--- config.mk ---
export PLATFORM = asap7
export DESIGN_NAME = hamming_secded_pipe
export DESIGN_NICKNAME = d
export VERILOG_FILES = /design/src/rtl/hamming_secded_pkg.sv /design/src/rtl/hamming_secded_enc.sv /design/src/rtl/hamming_secded_pipe.sv
export SDC_FILE = /design/constraint.sdc
export NUM_CORES = 1
export LEC_CHECK = 0
export ABC_CLOCK_PERIOD_IN_PS = 360
export BUFFER_PORTS_ARGS = -buffer_cell BUFx2_ASAP7_75t_R
export CAP_MARGIN = 20
export CORE_MARGIN = 2
export CORE_UTILIZATION = 45
export CORNER = TC
export CTS_BUF_LIST = BUFx4_ASAP7_75t_R BUFx8_ASAP7_75t_R
export DETAILED_ROUTE_END_ITERATION = 16
export PLACE_DENSITY = 0.82
export REMOVE_ABC_BUFFERS = 1
export SLEW_MARGIN = 10
export SYNTH_ARGS = -nofsm -noshare
export SYNTH_HDL_FRONTEND = slang
export SYNTH_SLANG_ARGS = --single-unit
--- constraint.sdc ---
# times in ps, capacitances in fF
create_clock -name i_clk -period 360 [get_ports i_clk]
set_clock_uncertainty 15 [all_clocks]
set_input_delay 36 -clock i_clk [delete_from_list [all_inputs] [get_ports i_clk]]
set_output_delay 36 -clock i_clk [all_outputs]
set_load 0.5 [all_outputs]
--- src/rtl/hamming_secded_pkg.sv ---
// hamming_secded_pkg: shared sizing, codeword position helpers and decode classes for the SECDED pipe
// Contents: calc_par_w (Hamming parity bits for a data width), is_pow2, data_pos (data index -> codeword
// position), par_mask (data bits covered by one Hamming parity bit), dec_t (decode classification).
package hamming_secded_pkg;

    typedef enum logic [1:0] {
        DEC_CLEAN = 2'd0,
        DEC_1BIT  = 2'd1,
        DEC_PAR   = 2'd2,
        DEC_2BIT  = 2'd3
    } dec_t;

    function automatic int calc_par_w(input int data_w);
        int r = 1;
        while ((1 << r) < data_w + r + 1) r++;
        return r;
    endfunction

    function automatic bit is_pow2(input int p);
        return p > 0 && (p & (p - 1)) == 0;
    endfunction

    // Data bits fill the non-power-of-two positions LSB-first, starting at position 3.
    function automatic int data_pos(input int idx);
        int cnt = 0;
        int pos = 0;
        for (int p = 3; p < 128; p++) begin
            if (!is_pow2(p)) begin
                if (cnt == idx) pos = p;
                cnt++;
            end
        end
        return pos;
    endfunction

    function automatic logic [63:0] par_mask(input int j);
        logic [63:0] m = '0;
        for (int i = 0; i < 64; i++)
            if ((data_pos(i) & (1 << j)) != 0) m = m | (64'(1) << i);
        return m;
    endfunction

endpackage

--- src/rtl/hamming_secded_enc.sv ---
// hamming_secded_enc: combinational DATA_W -> CODE_W extended Hamming encoder
// Ports: i_data (data word), o_code (codeword; bit 0 overall parity, Hamming parity at powers of two).
module hamming_secded_enc
    import hamming_secded_pkg::*;
#(
    parameter int DATA_W = 8
) (
    input  logic [DATA_W-1:0]                  i_data,
    output logic [DATA_W+calc_par_w(DATA_W):0] o_code
);

    localparam int PAR_W  = calc_par_w(DATA_W);
    localparam int CODE_W = DATA_W + PAR_W + 1;

    logic [CODE_W-1:1] w_hb;

    for (genvar i = 0; i < DATA_W; i++) begin : g_d
        assign w_hb[data_pos(i)] = i_data[i];
    end

    for (genvar j = 0; j < PAR_W; j++) begin : g_p
        assign w_hb[1 << j] = ^(i_data & DATA_W'(par_mask(j)));
    end

    assign o_code = {w_hb, ^w_hb};

endmodule

--- src/rtl/hamming_secded_pipe.sv ---
// hamming_secded_pipe: two-stage SECDED encode / noise-inject / decode channel with valid-ready flow control
// Ports: i_clk, i_rst_n (async active-low); input stream i_valid/o_ready/i_data/i_noise;
// output stream o_valid/i_ready/o_data with o_1bit_error, o_2bit_error, o_parity_error, o_syndrome;
// i_cnt_clr, o_cnt_1bit, o_cnt_2bit saturating error statistics, built only when SECDED_ERR_CNT_EN is defined
// (otherwise the counters read 0 and i_cnt_clr is ignored).
module hamming_secded_pipe
    import hamming_secded_pkg::*;
#(
    parameter int DATA_W = 8,
    parameter int CNT_W  = 16
) (
    input  logic                              i_clk,
    input  logic                              i_rst_n,
    input  logic                              i_valid,
    output logic                              o_ready,
    input  logic [DATA_W-1:0]                 i_data,
    input  logic [DATA_W+calc_par_w(DATA_W):0] i_noise,
    output logic                              o_valid,
    input  logic                              i_ready,
    output logic [DATA_W-1:0]                 o_data,
    output logic                              o_1bit_error,
    output logic                              o_2bit_error,
    output logic                              o_parity_error,
    output logic [calc_par_w(DATA_W)-1:0]     o_syndrome,
    input  logic                              i_cnt_clr,
    output logic [CNT_W-1:0]                  o_cnt_1bit,
    output logic [CNT_W-1:0]                  o_cnt_2bit
);

    localparam int PAR_W  = calc_par_w(DATA_W);
    localparam int CODE_W = DATA_W + PAR_W + 1;

    logic              r_s1_valid, r_valid;
    logic [CODE_W-1:0] r_s1_code;
    logic [DATA_W-1:0] r_data;
    logic [PAR_W-1:0]  r_syn;
    dec_t              r_cls;

    logic              w_s1_en, w_s2_en, w_par;
    logic [CODE_W-1:0] w_enc, w_re, w_flip, w_fix_code;
    logic [DATA_W-1:0] w_raw, w_fix;
    logic [PAR_W-1:0]  w_syn;
    dec_t              w_cls;
    logic              w_unused_s2;

    assign w_s2_en = !r_valid || i_ready;
    assign w_s1_en = !r_s1_valid || w_s2_en;
    assign o_ready = w_s1_en;

    hamming_secded_enc #(.DATA_W(DATA_W)) u_enc_s1 (.i_data(i_data), .o_code(w_enc));

    always_ff @(posedge i_clk or negedge i_rst_n)
        if (!i_rst_n) begin
            r_s1_valid <= 1'b0;
            r_s1_code  <= '0;
        end else if (w_s1_en) begin
            r_s1_valid <= i_valid;
            if (i_valid) r_s1_code <= w_enc ^ i_noise;
        end

    // Syndrome = received Hamming parity bits XOR parity re-encoded from the received data.
    for (genvar i = 0; i < DATA_W; i++) begin : g_x
        assign w_raw[i] = r_s1_code[data_pos(i)];
        assign w_fix[i] = w_fix_code[data_pos(i)];
    end

    hamming_secded_enc #(.DATA_W(DATA_W)) u_enc_s2 (.i_data(w_raw), .o_code(w_re));

    for (genvar j = 0; j < PAR_W; j++) begin : g_s
        assign w_syn[j] = r_s1_code[1 << j] ^ w_re[1 << j];
    end

    assign w_par = ^r_s1_code;
    assign w_cls = !w_par ? (w_syn == '0 ? DEC_CLEAN : DEC_2BIT)
                 : w_syn == '0 ? DEC_PAR
                 : int'(w_syn) < CODE_W ? DEC_1BIT : DEC_2BIT;
    assign w_flip      = w_cls == DEC_1BIT ? CODE_W'(1) << w_syn : '0;
    assign w_fix_code  = r_s1_code ^ w_flip;
    assign w_unused_s2 = ^{w_re, w_fix_code};

    always_ff @(posedge i_clk or negedge i_rst_n)
        if (!i_rst_n) begin
            r_valid <= 1'b0;
            r_data  <= '0;
            r_syn   <= '0;
            r_cls   <= DEC_CLEAN;
        end else if (w_s2_en) begin
            r_valid <= r_s1_valid;
            if (r_s1_valid) begin
                r_data <= w_fix;
                r_syn  <= w_syn;
                r_cls  <= w_cls;
            end
        end

    assign o_valid        = r_valid;
    assign o_data         = r_data;
    assign o_syndrome     = r_syn;
    assign o_1bit_error   = r_cls == DEC_1BIT || r_cls == DEC_PAR;
    assign o_parity_error = r_cls == DEC_PAR;
    assign o_2bit_error   = r_cls == DEC_2BIT;

`ifdef SECDED_ERR_CNT_EN
    logic [CNT_W-1:0] r_cnt_1bit, r_cnt_2bit;
    logic             w_hs;

    assign w_hs = r_valid && i_ready;

    // Clear wins over a coincident increment; increments stop at all-ones.
    always_ff @(posedge i_clk or negedge i_rst_n)
        if (!i_rst_n) begin
            r_cnt_1bit <= '0;
            r_cnt_2bit <= '0;
        end else begin
            r_cnt_1bit <= i_cnt_clr ? '0 : r_cnt_1bit + CNT_W'(w_hs && o_1bit_error && r_cnt_1bit != '1);
            r_cnt_2bit <= i_cnt_clr ? '0 : r_cnt_2bit + CNT_W'(w_hs && o_2bit_error && r_cnt_2bit != '1);
        end

    assign o_cnt_1bit = r_cnt_1bit;
    assign o_cnt_2bit = r_cnt_2bit;
`else
    logic w_unused_cnt;

    assign w_unused_cnt = i_cnt_clr;
    assign o_cnt_1bit   = '0;
    assign o_cnt_2bit   = '0;
`endif

endmodule

---- Yosys cells after proc, flatten, opt, wreduce, memory -nomap -nowiden ----
Index checks and enable logic that the tools add are counted.
storage, ports and cells
  output and inout port bits .............. 49
  flip-flop bits (word level) ............. 29
  input port bits ......................... 26
  word-level logic and storage cells ...... 41
operators by class
  multiplexer cells ....................... 5
  bitwise operators ....................... 6
  shift operators ......................... 1
  order comparisons ....................... 1
  reductions and logical operators ........ 18
  equality and inequality tests ........... 4
operators by type and width
  cell                                              number
  XOR reduction 8 bit                               8
  bitwise XOR 13 bit                                2
  two-way mux 13 bit                                1
  XOR reduction 13 bit                              1
  << shifter 1 x 4 -> 13 bit, first input constant  1
  XOR reduction 12 bit                              1
  two-way mux 2 bit                                 4
  == test 2 x 1 -> 1 bit, second input constant     2
  == test 2 bit, second input constant              2
  logical NOT 4 bit                                 1
  < comparator 4 bit, second input constant         1
  AND reduction 2 bit                               2
  bitwise XOR 1 bit                                 4
  logical OR 1 bit                                  3
  logical NOT 1 bit                                 2

---- Longest topological paths before layout ----
Gate-level depths: netlist of the first run.
  word-level depth ........................ 9
  gate-level depth with buffers ........... 7
  depth with buffers taken out ............ 7

---- Modules after synthesis ----
A second synthesis of the first run with hierarchy kept.
second synthesis, totals
  cell total of the unflattened synthesis .. 272
  area total of the unflattened synthesis .. 35.896 µm²
modules (own cells, without submodules)
  module               instances  area each (µm²)  sequential area each (µm²)  cells an instance
  hamming_secded_pipe  1          30.064           10.993                      228
  hamming_secded_enc   2          2.916            0.000                       22

---- Least setup slack after synthesis of the first run ----
No wires, ideal clock.
  path type ............................... register to register
  from .................................... reg r_s1_code[7]
  to ...................................... reg r_data[3], in the netlist o_data[3]
  setup time .............................. 19.2 ps
  arrival ................................. 325.1 ps
  data required time ...................... 325.8 ps
  path buffers ............................ 0
  setup slack ............................. 0.7 ps
  clock period less this slack ............ 359.3 ps
  cell stages (with the launch flop) ...... 8
  cell sequence ........................... DFFASRHQNx1 -> XOR2x1 -> XNOR2x2 -> XNOR2x2 -> OR4x1 -> OR3x1 -> XOR2x2 -> AO21x1
between the ends
  word-level cells in the longest chain between the ends .. 9
  elaborated cells between the ends (all ways) .. 17
  those cells by class .................... order compare: 1; eq/ne: 1; shift: 1; mux: 5; bitwise: 4; reduce/logical: 5
RTL lines
  item                    line                       RTL
  start, declared         hamming_secded_pipe.sv:34  logic [CODE_W-1:0] r_s1_code;
  start signal, assigned  hamming_secded_pipe.sv:58  if (i_valid) r_s1_code <= w_enc ^ i_noise;
  XOR reduction 8 bit     hamming_secded_enc.sv:22   assign w_hb[1 << j] = ^(i_data & DATA_W'(par_mask(j)));
  bitwise XOR 1 bit       hamming_secded_pipe.sv:70  assign w_syn[j] = r_s1_code[1 << j] ^ w_re[1 << j];
  < comparator 4 bit      hamming_secded_pipe.sv:76  : int'(w_syn) < CODE_W ? DEC_1BIT : DEC_2BIT;
  two-way mux 2 bit       hamming_secded_pipe.sv:76
  two-way mux 2 bit       hamming_secded_pipe.sv:75  : w_syn == '0 ? DEC_PAR
  two-way mux 2 bit       hamming_secded_pipe.sv:74  assign w_cls = !w_par ? (w_syn == '0 ? DEC_CLEAN : DEC_2BIT)
  == test 2 x 1 -> 1 bit  hamming_secded_pipe.sv:77  assign w_flip = w_cls == DEC_1BIT ? CODE_W'(1) << w_syn : '0;
  two-way mux 13 bit      hamming_secded_pipe.sv:77
  bitwise XOR 13 bit (*)  hamming_secded_pipe.sv:78  assign w_fix_code = r_s1_code ^ w_flip;
  end signal, assigned    hamming_secded_pipe.sv:90  r_data <= w_fix;
  end, declared           hamming_secded_pipe.sv:35  logic [DATA_W-1:0] r_data;
Mark *: on every way between the ends. The rest lies on a longest branch, timed or not.
A chain may end at the register's enable or synchronous reset.

---- Worst setup path in the final report of the first run ----
  from .................................... reg r_s1_code[7]
  to ...................................... reg r_cls[1]
between the ends
  word-level cells in the longest chain between the ends .. 6
  elaborated cells between the ends (all ways) .. 13
  those cells by class .................... order compare: 1; mux: 4; bitwise: 3; reduce/logical: 5
RTL lines
  item                   line                       RTL
  XOR reduction 8 bit    hamming_secded_enc.sv:22
  bitwise XOR 1 bit      hamming_secded_pipe.sv:70
  < comparator 4 bit     hamming_secded_pipe.sv:76
  two-way mux 2 bit      hamming_secded_pipe.sv:76
  two-way mux 2 bit      hamming_secded_pipe.sv:75
  two-way mux 2 bit (*)  hamming_secded_pipe.sv:74
  end signal, assigned   hamming_secded_pipe.sv:92  r_cls <= w_cls;
  end, declared          hamming_secded_pipe.sv:37  dec_t r_cls;
Marked as above.

==> flow_summary.yaml, run 1 <==
setup_path:
  startpoint_type: "register"
  crit_required_ps: 394
  path_max_fanout: 4
  crit_start: "r_s1_code[7]"
  crit_top_cell: "XNOR2x2"
  cp.arrival_ps: 390
  r2r-start: "r_s1_code[7]"
  cpPeakStageDelay_ps: 77
  critPathSlowestCell: "DFFASRHQNx1"
  crit_path_end_kind: "register"
  worstPathCellList: "BUFx3 > XNOR2x2 > XNOR2x2 > XNOR2x2 > OA211x2 > AO221x1 > OR3x1 > OA21x2"
  timing_worst_setup_path_type: "register to register"
logic_synthesis:
  synth_seq_cells: 29
  yosys.cell_types.count: 26
  syn_inst: 249
  synth_seq_area_share_pct: 32.0
  synth.cell_area_um2: 34.3
  syn_avg_cell_area_um2: 0.138
  ys_warn_count: 1
place:
  io_buffer_count: 41
  placed_cell_area_um2: 40.4
  dpl.hpwl_um: 535
  gp_congestion: 0.554
  place_ws_ps: -1.29
  place_inst: 389
clock_network:
  tritoncts: "built"
  cts_max_level: 2
  numCtsBuffers: 5
  clk_pin_slew_ps: 19
  cts.sinks: 29
  clock_latency_ps: 53
  clockRootBuffer: "BUFx4"
  clockBufferDepth: 2
outcome:
  violations: "negative hold slack"
  status: "complete, but fails checks"
layout:
  fin_nets: 373
  num_antenna_cells: 0
  final_common_cell: "BUFx2"
  area_delta_synth_final_pct: 23.4
  final_cell_mix: "BUFx2, XNOR2x2, TIELOx1, DFFASRHQNx1, TIEHIx1"
  drive_gt1_share_pct: 49.3
  design_area_um2: 42.3
  seq_area_um2: 11.0
  stdcell_count: 409
  utilization_pct: 58.5
  nFillCells: 393
  multiInputGateArea_um2: 19.7
power_and_ir_drop:
  sequentialPowerShare_pct: 21.3
  power.density_nw_per_um2: 17800
  p_int_uw: 479
  p_comb_share_pct: 69.5
  p_leak_nw: 28.2
  p_sw_uw: 276
  clockPowerShare_pct: 9.2
  switching_share_pct: 36.6
  ir_drop_mv: 5.48
die:
  die_h_um: 12.7
  rows: 31
  dieArea_um2: 162
  ios: 75
  initial_core_util_pct: 47.4
  die_width_um: 12.7
  core_area_um2: 72.3
timing:
  setup_ws_ps: 4.03
  period_share_pct: 98.9
  holdWs_ps: -0.428
  finalCriticalPeriod_ps: 356
  slew_headroom_pct: 60.0
  final-setup-viol-count: 0
  drv_slew: 0
  rsz0062_at_grt: "yes"
  fmax_ghz: 2.81
  tns_ps: 0
  hold_violations: 3
  worst_pin_slew_ps: 128
grt:
  grt-ovfl-total: 0
  grt_pass1_wl_um: 1010
  grt_usage_pct: 4.71
  grt_max_degree: 30
  grt_pass1_vias: 2114
drt:
  drtIter0Drc: 49
  wire_per_inst_um: 1.56
  wl_m2_um: 232
  routed_wl_um: 640
  m3_length_um: 302
  vias_per_cell: 5.34
  remaining_drc_errors: 0
  vias: 2183
  first_pass_iters: 2
  ant_nets: 0
  wl_m4_um: 82
min_path:
  hp-class: "input port to async pin"
flow_run:
  drv_cap: 0
-- final cells by class --
cell class,instances,area share (%)
Clock buffer,7,1.86
Tie cell,61,6.30
Timing Repair Buffer,71,13.3
Multi-Input combinational cell,162,46.6
Sequential cell,29,26.0
Tap cell,62,4.27
Inverter,17,1.76
-- routing by layer --
| metal | global-route usage [%] | vias up | part of all wire [%] |
|---|---|---|---|
| M7 | 0 | - | 0 |
| M6 | 0 | 0 | 0 |
| M5 | 1.09 | 0 | 3.3 |
| M4 | 3.40 | 32 | 13 |
| M3 | 9.45 | 123 | 47 |
| M2 | 9.09 | 1133 | 36 |
| M1 | - | 895 | - |
-- Yosys cell counts (all sizes together) --
master     instances  share of area [%]
AOI211             2                1.0
XOR2              18                8.5
AO221              1               0.42
NAND2             25                6.4
OAI21              2               0.68
XNOR2             42                 20
AND4               2               0.59
OR2                2               0.51
BUF               39                8.3
TIELO              1               0.13
OR3                8                2.0
OR4                5                1.5
AND2              11                2.8
AND3               3               0.76
DFFASRHQN         29                 32
NOR2               5                1.3
AO21               8                2.0
TIEHI              1               0.13
NOR3               2               0.93
AOI21              1               0.34
OR5                1               0.34
OA211              6                2.0
INV               17                2.2
OA21              18                5.4
-- final timing paths --
kind | cells past startpoint | slack, ps | to
min in group i_clk | 4 | 5 | r_s1_valid
max in group asynchronous | 2 | 298 | r_s1_code[12]
worst max-delay path | 8 | 4 | r_cls[1]
worst max register to register | 8 | 4 | r_cls[1]
worst min register to register | 1 | 48 | o_valid
worst min-delay path | 2 | -0.4 | o_syndrome[0]
-- registers in the layout, summed over array words and instances (netlist names) --
name / count
o_data: 8
o_valid: 1
o_syndrome: 4
r_s1_valid: 1
r_cls: 2
r_s1_code: 13
-- kinds of logic (layout without fill, tap and decap cells) --
| group | Yosys count | count (layout) | share of synthesized area, % |
|---|---|---|---|
| simple gates | 64 | 64 | 17.1 |
| xor+xnor | 60 | 60 | 28.2 |
| buf+inv | 56 | 95 | 10.5 |
| compound gates | 38 | 38 | 11.9 |
| flops | 29 | 29 | 32.0 |
| other cells | 2 | 61 | 0.255 |
-- repair_timing --
action,in CTS,in global routing
gates resized for setup,0,1
hold buffers,4,0
pin swaps,1,11
setup buffers,3,6
setup endpoints to repair,3,5
endpoints found under the hold margin,31,0
cloned,0,0
-- critical path: cells and delay by family, from the launching register on --
kind	cells	cell delay, ps
simple gates	1	27
flops	1	77
compound gates	3	90
buf+inv	1	29
xor+xnor	3	113
-- power by group through the flow --
stage / registers (mW) / logic [mW] / clock network [mW]
floorplan: 0.163 / 0.374 / 0
global placement: 0.163 / 0.481 / 0
detailed placement: 0.164 / 0.488 / 0
CTS: 0.162 / 0.492 / 0.0707
global route: 0.163 / 0.548 / 0.0737
finish: 0.161 / 0.525 / 0.0696
-- metrics by stage --
stage	hold WS (ps)	total power, mW
6_report	-0.428	0.756
5_1_grt	1.67	0.785
4_1_cts	2.46	0.724
3_5_place_dp	38.8	0.652
3_3_place_gp	38.2	0.644
2_1_floorplan	-0.163	0.537
No activity file was read; power rests on OpenSTA's default activity.
==> inputs of run 2 (changes only) <==
ABC_AREA = 1   (was unset)
PLACE_DENSITY = 0.81   (was 0.82)
==> run 2 against run 1 <==
Net effect: the run still ends with negative hold slack unresolved; critical path depth grew 1; wire length up 0.78%; synthesized cell count up 16%; worst hold slack got worse by 1.8 ps; via count increased by 6.1%; synthesized area up 9.9%; fmax grew 0.64%; final cell count grew 12%; critical path type unchanged.
==> flow_summary.yaml, run 2 <==
clock_network:
  cts_max_level: 2
  clock_latency_ps: 54
  clockRootBuffer: "BUFx4"
  cts.sinks: 29
  numCtsBuffers: 5
  tritoncts: "built"
  clk_pin_slew_ps: 20
  clockBufferDepth: 2
setup_path:
  path_depth: 9
  path_delay_family: "XOR/XNOR gates"
  critPathSlowestCell: "DFFASRHQNx1"
  cp.arrival_ps: 374
  crit_required_ps: 380
  worstPathCellList: "XOR2x2 > XOR2x2 > XOR2x1 > XOR2x2 > BUFx6f > NAND3x2 > NOR3x1 > OAI21x1 > NAND2x1"
  crit_top_cell: "XOR2x2"
  ff2ff_path_depth: 9
  crit_path_end_kind: "register"
  startpoint_type: "register"
  path_max_fanout: 6
  cp_num_buf_inv: 1
  timing_worst_setup_path_type: "register to register"
  cpPeakStageDelay_ps: 77
logic_synthesis:
  synth_area_leader_cell: "DFFASRHQNx1"
  synth-main-ff-cell: "DFFASRHQNx1"
  yosys.cell_types.count: 26
  ys_warn_count: 1
  post-synth-top-count-cell: "XOR2x2"
  synth_top_area_share_pct: 29.1
  synth_seq_area_share_pct: 29.1
  synth.cell_area_um2: 37.7
  synthTopCellsByCount: "XOR2x2, BUFx2, NOR2x1"
  synth_area_leaders: "DFFASRHQNx1, XOR2x2, NOR2x1"
  synth_seq_cells: 29
  async_reset_ff_share_pct: 100
  syn_inst: 290
  syn_avg_cell_area_um2: 0.130
grt:
  grt_max_degree: 30
  grt_usage_pct: 4.71
  grt_pass1_vias: 2348
  grt_pass1_wl_um: 1100
  grt-ovfl-total: 0
layout:
  regMostFlops: "r_s1_code"
  fin_nets: 419
  final_common_cell: "BUFx2"
  drive_gt1_share_pct: 37.3
  final_cell_mix: "BUFx2, XOR2x2, NOR2x1, INVx1, TIELOx1"
  nFillCells: 429
  largest_reg_flops: 13
  num_antenna_cells: 0
  area_delta_synth_final_pct: 22.2
outcome:
  violations: "negative hold slack"
  status: "complete, but fails checks"
timing:
  fmax_ghz: 2.83
  rsz0062_at_grt: "yes"
  final-setup-viol-count: 0
  setup_ws_ps: 6.29
  holdWs_ps: -2.23
  hold_violations: 5
  tns_ps: 0
  slew_headroom_pct: 58.4
  period_share_pct: 98.3
  worst_pin_slew_ps: 133
  drv_slew: 0
  finalCriticalPeriod_ps: 354
power_and_ir_drop:
  ir_drop_mv: 5.60
  power.density_nw_per_um2: 18100
  p_leak_nw: 29.1
drt:
  drtIter0Drc: 48
  ant_nets: 0
  routed_wl_um: 645
  vias_per_cell: 5.04
  first_pass_iters: 2
  wire_per_inst_um: 1.40
  remaining_drc_errors: 0
  vias: 2317
flow_run:
  drv_cap: 0
die:
  dieArea_um2: 173
  core_area_um2: 80.8
  ios: 75
  initial_core_util_pct: 46.7
  die_width_um: 13.2
  rows: 33
  die_h_um: 13.2
place:
  dpl.hpwl_um: 557
  gp_congestion: 0.601
  place_ws_ps: -2.12
  io_buffer_count: 41
min_path:
  hp-class: "input port to async pin"
run 2: through the flow:
stage | total power, mW | util (%) | hold slack (ps) | cells | instance area (um^2)
finish | 0.835 | 57.0 | -2.23 | 460 | 46.1
global route | 0.873 | 57.0 | 1.68 | 460 | 46.1
CTS | 0.776 | 55.6 | 1.29 | 448 | 44.9
detailed placement | 0.709 | 54.1 | 36.6 | 434 | 43.7
global placement | 0.703 | 54.1 | 36.3 | 434 | 43.7
floorplan | 0.597 | - | -0.163 | 308 | 37.1
run 2: layer usage:
| metal | vias to the layer above | GRT usage (%) | routed length (um) |
|---|---|---|---|
| M1 | 987 | - | - |
| M2 | 1170 | 9.41 | 239 |
| M3 | 118 | 9.52 | 319 |
| M4 | 42 | 2.88 | 64 |
| M5 | 0 | 1.15 | 22 |
| M6 | 0 | 0 | 0 |
| M7 | - | 0 | 0 |
run 2: logic make-up after synthesis:
logic type / synth area share [%]
xor+xnor: 23.6
buf+inv: 12.4
flops: 29.1
other cells: 0.232
simple gates: 22.2
compound gates: 12.4
run 2: final timing paths:
path,end,slack (ps),from
setup / recovery,o_data[3],6,r_s1_code[3]
hold / removal,o_data[2],-2,i_rst_n
setup reg to reg,o_data[3],6,r_s1_code[3]
hold reg to reg,o_valid,46,r_s1_valid
max in group asynchronous,r_s1_code[7],299,i_rst_n
min in group i_clk,r_s1_valid,2,i_valid
run 2: cell type report:
type	count	area [um^2]	area share, %
Clock buffer	6	0.612	1.33
Clock inverter	2	0.117	0.253
Inverter	33	1.46	3.16
Multi-Input combinational cell	185	22.0	47.8
Sequential cell	29	11.0	23.9
Tap cell	66	1.92	4.18
Tie cell	61	2.67	5.79
Timing Repair Buffer	78	6.28	13.6
run 2: timing repair:
item                       in CTS  in global routing
pin swaps                       0                  8
hold endpoints to repair       31                  0
hold buffers                    4                  0
resized for setup               0                  2
setup endpoints to repair       6                  6
setup buffers                   2                 12
run 2: power by group:
group | total [mW] | internal (mW) | switching, mW | leakage (nW)
registers | 0.148 | 0.126 | 0.0218 | 5.03
logic | 0.623 | 0.302 | 0.321 | 23.3
clock network | 0.0643 | 0.0313 | 0.0330 | 0.819
run 2: worst register-to-register path, stage by stage (launching register included):
cell and delay (ps):
DFFASRHQNx1 77, XOR2x2 54, XOR2x2 33, XOR2x1 28, XOR2x2 42, BUFx6f 20, NAND3x2 20, NOR3x1 19
OAI21x1 13, NAND2x1 14
==> inputs of run 3 (changes only) <==
ABC_AREA = 0   (was 1)
BUFFER_PORTS_ARGS = unset   (was -buffer_cell BUFx2_ASAP7_75t_R)
DONT_BUFFER_PORTS = 1   (was unset)
PLACE_DENSITY = 0.72   (was 0.81)
==> run 3 against run 2 <==
Net effect: the run now ends clean; count of clock-buffer cells in the layout grew 1; cell area down 12%; combinational power decreased by 24%; critical path depth fell by 2; non-clock buffer count is 31 lower; clock power increased by 7.6%; first-iteration DRC count increased by 38%; power is 16% lower; setup slack improved by 2.7 ps; global-route usage is 0.067 points higher; largest power group unchanged; sequential power is 8% higher.
==> flow_summary.yaml, run 3 (synthesis gave the netlist of run 1 again) <==
clock_network:
  clock_latency_ps: 53
  tritoncts: "built"
  clockRootBuffer: "BUFx4"
  cts_max_level: 2
  numCtsBuffers: 5
  clk_pin_slew_ps: 19
  clockBufferDepth: 2
  cts.sinks: 29
die:
  ios: 75
  rows: 31
  die_h_um: 12.7
  initial_core_util_pct: 47.4
  die_width_um: 12.7
  dieArea_um2: 162
  core_area_um2: 72.3
setup_path:
  crit_path_end_kind: "register"
  regToRegSetupSlack_ps: 9
  ff2ff_path_depth: 7
  crit_required_ps: 393
  cp.arrival_ps: 384
  startpoint_type: "register"
  r2r_end: "o_data[0]"
  path_max_fanout: 4
  r2r-start: "r_s1_code[2]"
  timing_worst_setup_path_type: "register to register"
  crit_start: "r_s1_code[2]"
  crit_path_end: "o_data[0]"
drt:
  routed_wl_um: 630
  drtIter0Drc: 66
  vias_per_cell: 5.54
  remaining_drc_errors: 0
  first_pass_iters: 2
  ant_nets: 0
  wire_per_inst_um: 1.64
  vias: 2134
place:
  dpl.hpwl_um: 520
  io_buffer_count: 0
  placed_cell_area_um2: 37.4
  gp_congestion: 0.538
timing:
  tns_ps: 0
  final-setup-viol-count: 0
  slew_headroom_pct: 60.6
  worst_pin_slew_ps: 126
  hold_violations: 0
  rsz0062_at_grt: "no"
  period_share_pct: 97.5
  fmax_ghz: 2.85
  drv_slew: 0
  finalCriticalPeriod_ps: 351
flow_run:
  drv_cap: 0
power_and_ir_drop:
  p_leak_nw: 26.2
  ir_drop_mv: 5.14
  power.density_nw_per_um2: 17400
layout:
  final_common_cell: "XNOR2x2"
  regMostFlops: "r_s1_code"
  design_area_um2: 40.5
  drive_gt1_share_pct: 45.5
  largest_reg_flops: 13
  nFillCells: 380
  final_cell_mix: "XNOR2x2, TIELOx1, DFFASRHQNx1, TIEHIx1, BUFx2"
  area_delta_synth_final_pct: 18.1
  seq_area_um2: 11.0
  num_antenna_cells: 0
  fin_nets: 349
  multiInputGateArea_um2: 19.7
grt:
  grt_pass1_vias: 2154
  grt_max_degree: 30
  grt_pass1_wl_um: 1030
  grt-ovfl-total: 0
  grt_usage_pct: 4.78
outcome:
  status: "finished clean"
min_path:
  hp-class: "input port to async pin"
[run 3: cell types whose count changed in the layout (fill, tap and decap cells not counted), sizes merged, moves of 7 or more]
| cell | delta |
|---|---|
| OA21 | +17 |
| NOR2 | -33 |
| OR3 | +7 |
| XOR2 | -26 |
| NAND2 | -10 |
| AO21 | -12 |
| BUF | -30 |
| INV | -18 |
| AOI21 | -14 |
| AND2 | +9 |
| XNOR2 | +31 |
[run 3: worst min-delay path by stage]
stage / end / slack, ps
final: o_syndrome[1] / 2
after global routing: o_data[6] / 5
after CTS: r_s1_valid / 1
after detailed placement: o_data[6] / 0.6
after global placement: o_syndrome[1] / 0.7
after floorplan: o_data[0] / -0.2
[run 3: cell type report]
type,instances,area share (%)
tie,61,6.59
multi-input combinational,162,48.7
tap,62,4.46
sequential,29,27.1
clock buffer,7,1.94
timing repair buffer,47,9.32
inverter,17,1.84
[run 3: critical path, cell delays in order, from the launching register on]
cell,delay [ps]
DFFASRHQNx1,73
XOR2x2,44
XOR2x2,30
OR3x1,29
OA211x2,43
OR2x6,32
OR5x1,43
OA211x2,36
[run 3: through the flow]
stage	utilization (%)	cells	setup WS, ps	hold WS, ps	total power, mW
after floorplan	-	269	-0.0937	-0.163	0.537
after global placement	51.7	348	10.8	0.743	0.612
after detailed placement	51.7	348	7.58	0.638	0.619
after CTS	55.4	381	5.02	1.10	0.696
after global routing	56.0	385	0.972	4.55	0.733
final	56.0	385	8.97	2.09	0.703
[run 3: metal layers]
metal	vias up	GRT usage, %	wire, um	share of wire (%)
M4	36	3.33	76	12
M6	0	0	0	0
M5	0	1.14	22	3.5
M1	845	-	-	-
M3	126	10.1	309	49
M2	1127	8.73	222	35
M7	-	0	0	0
[run 3: report_power, final]
group | switching, mW | internal, mW | leakage, nW | total, mW
Sequential | 0.0243 | 0.136 | 5.42 | 0.160
Clock | 0.0301 | 0.0391 | 0.955 | 0.0692
Combinational | 0.207 | 0.266 | 19.9 | 0.474
[run 3: what timing repair did]
item,CTS,global route
endpoints found under the setup margin,0,4
hold buffers,26,1
resized for setup,0,1
setup buffers,0,3
hold endpoints to repair,43,1
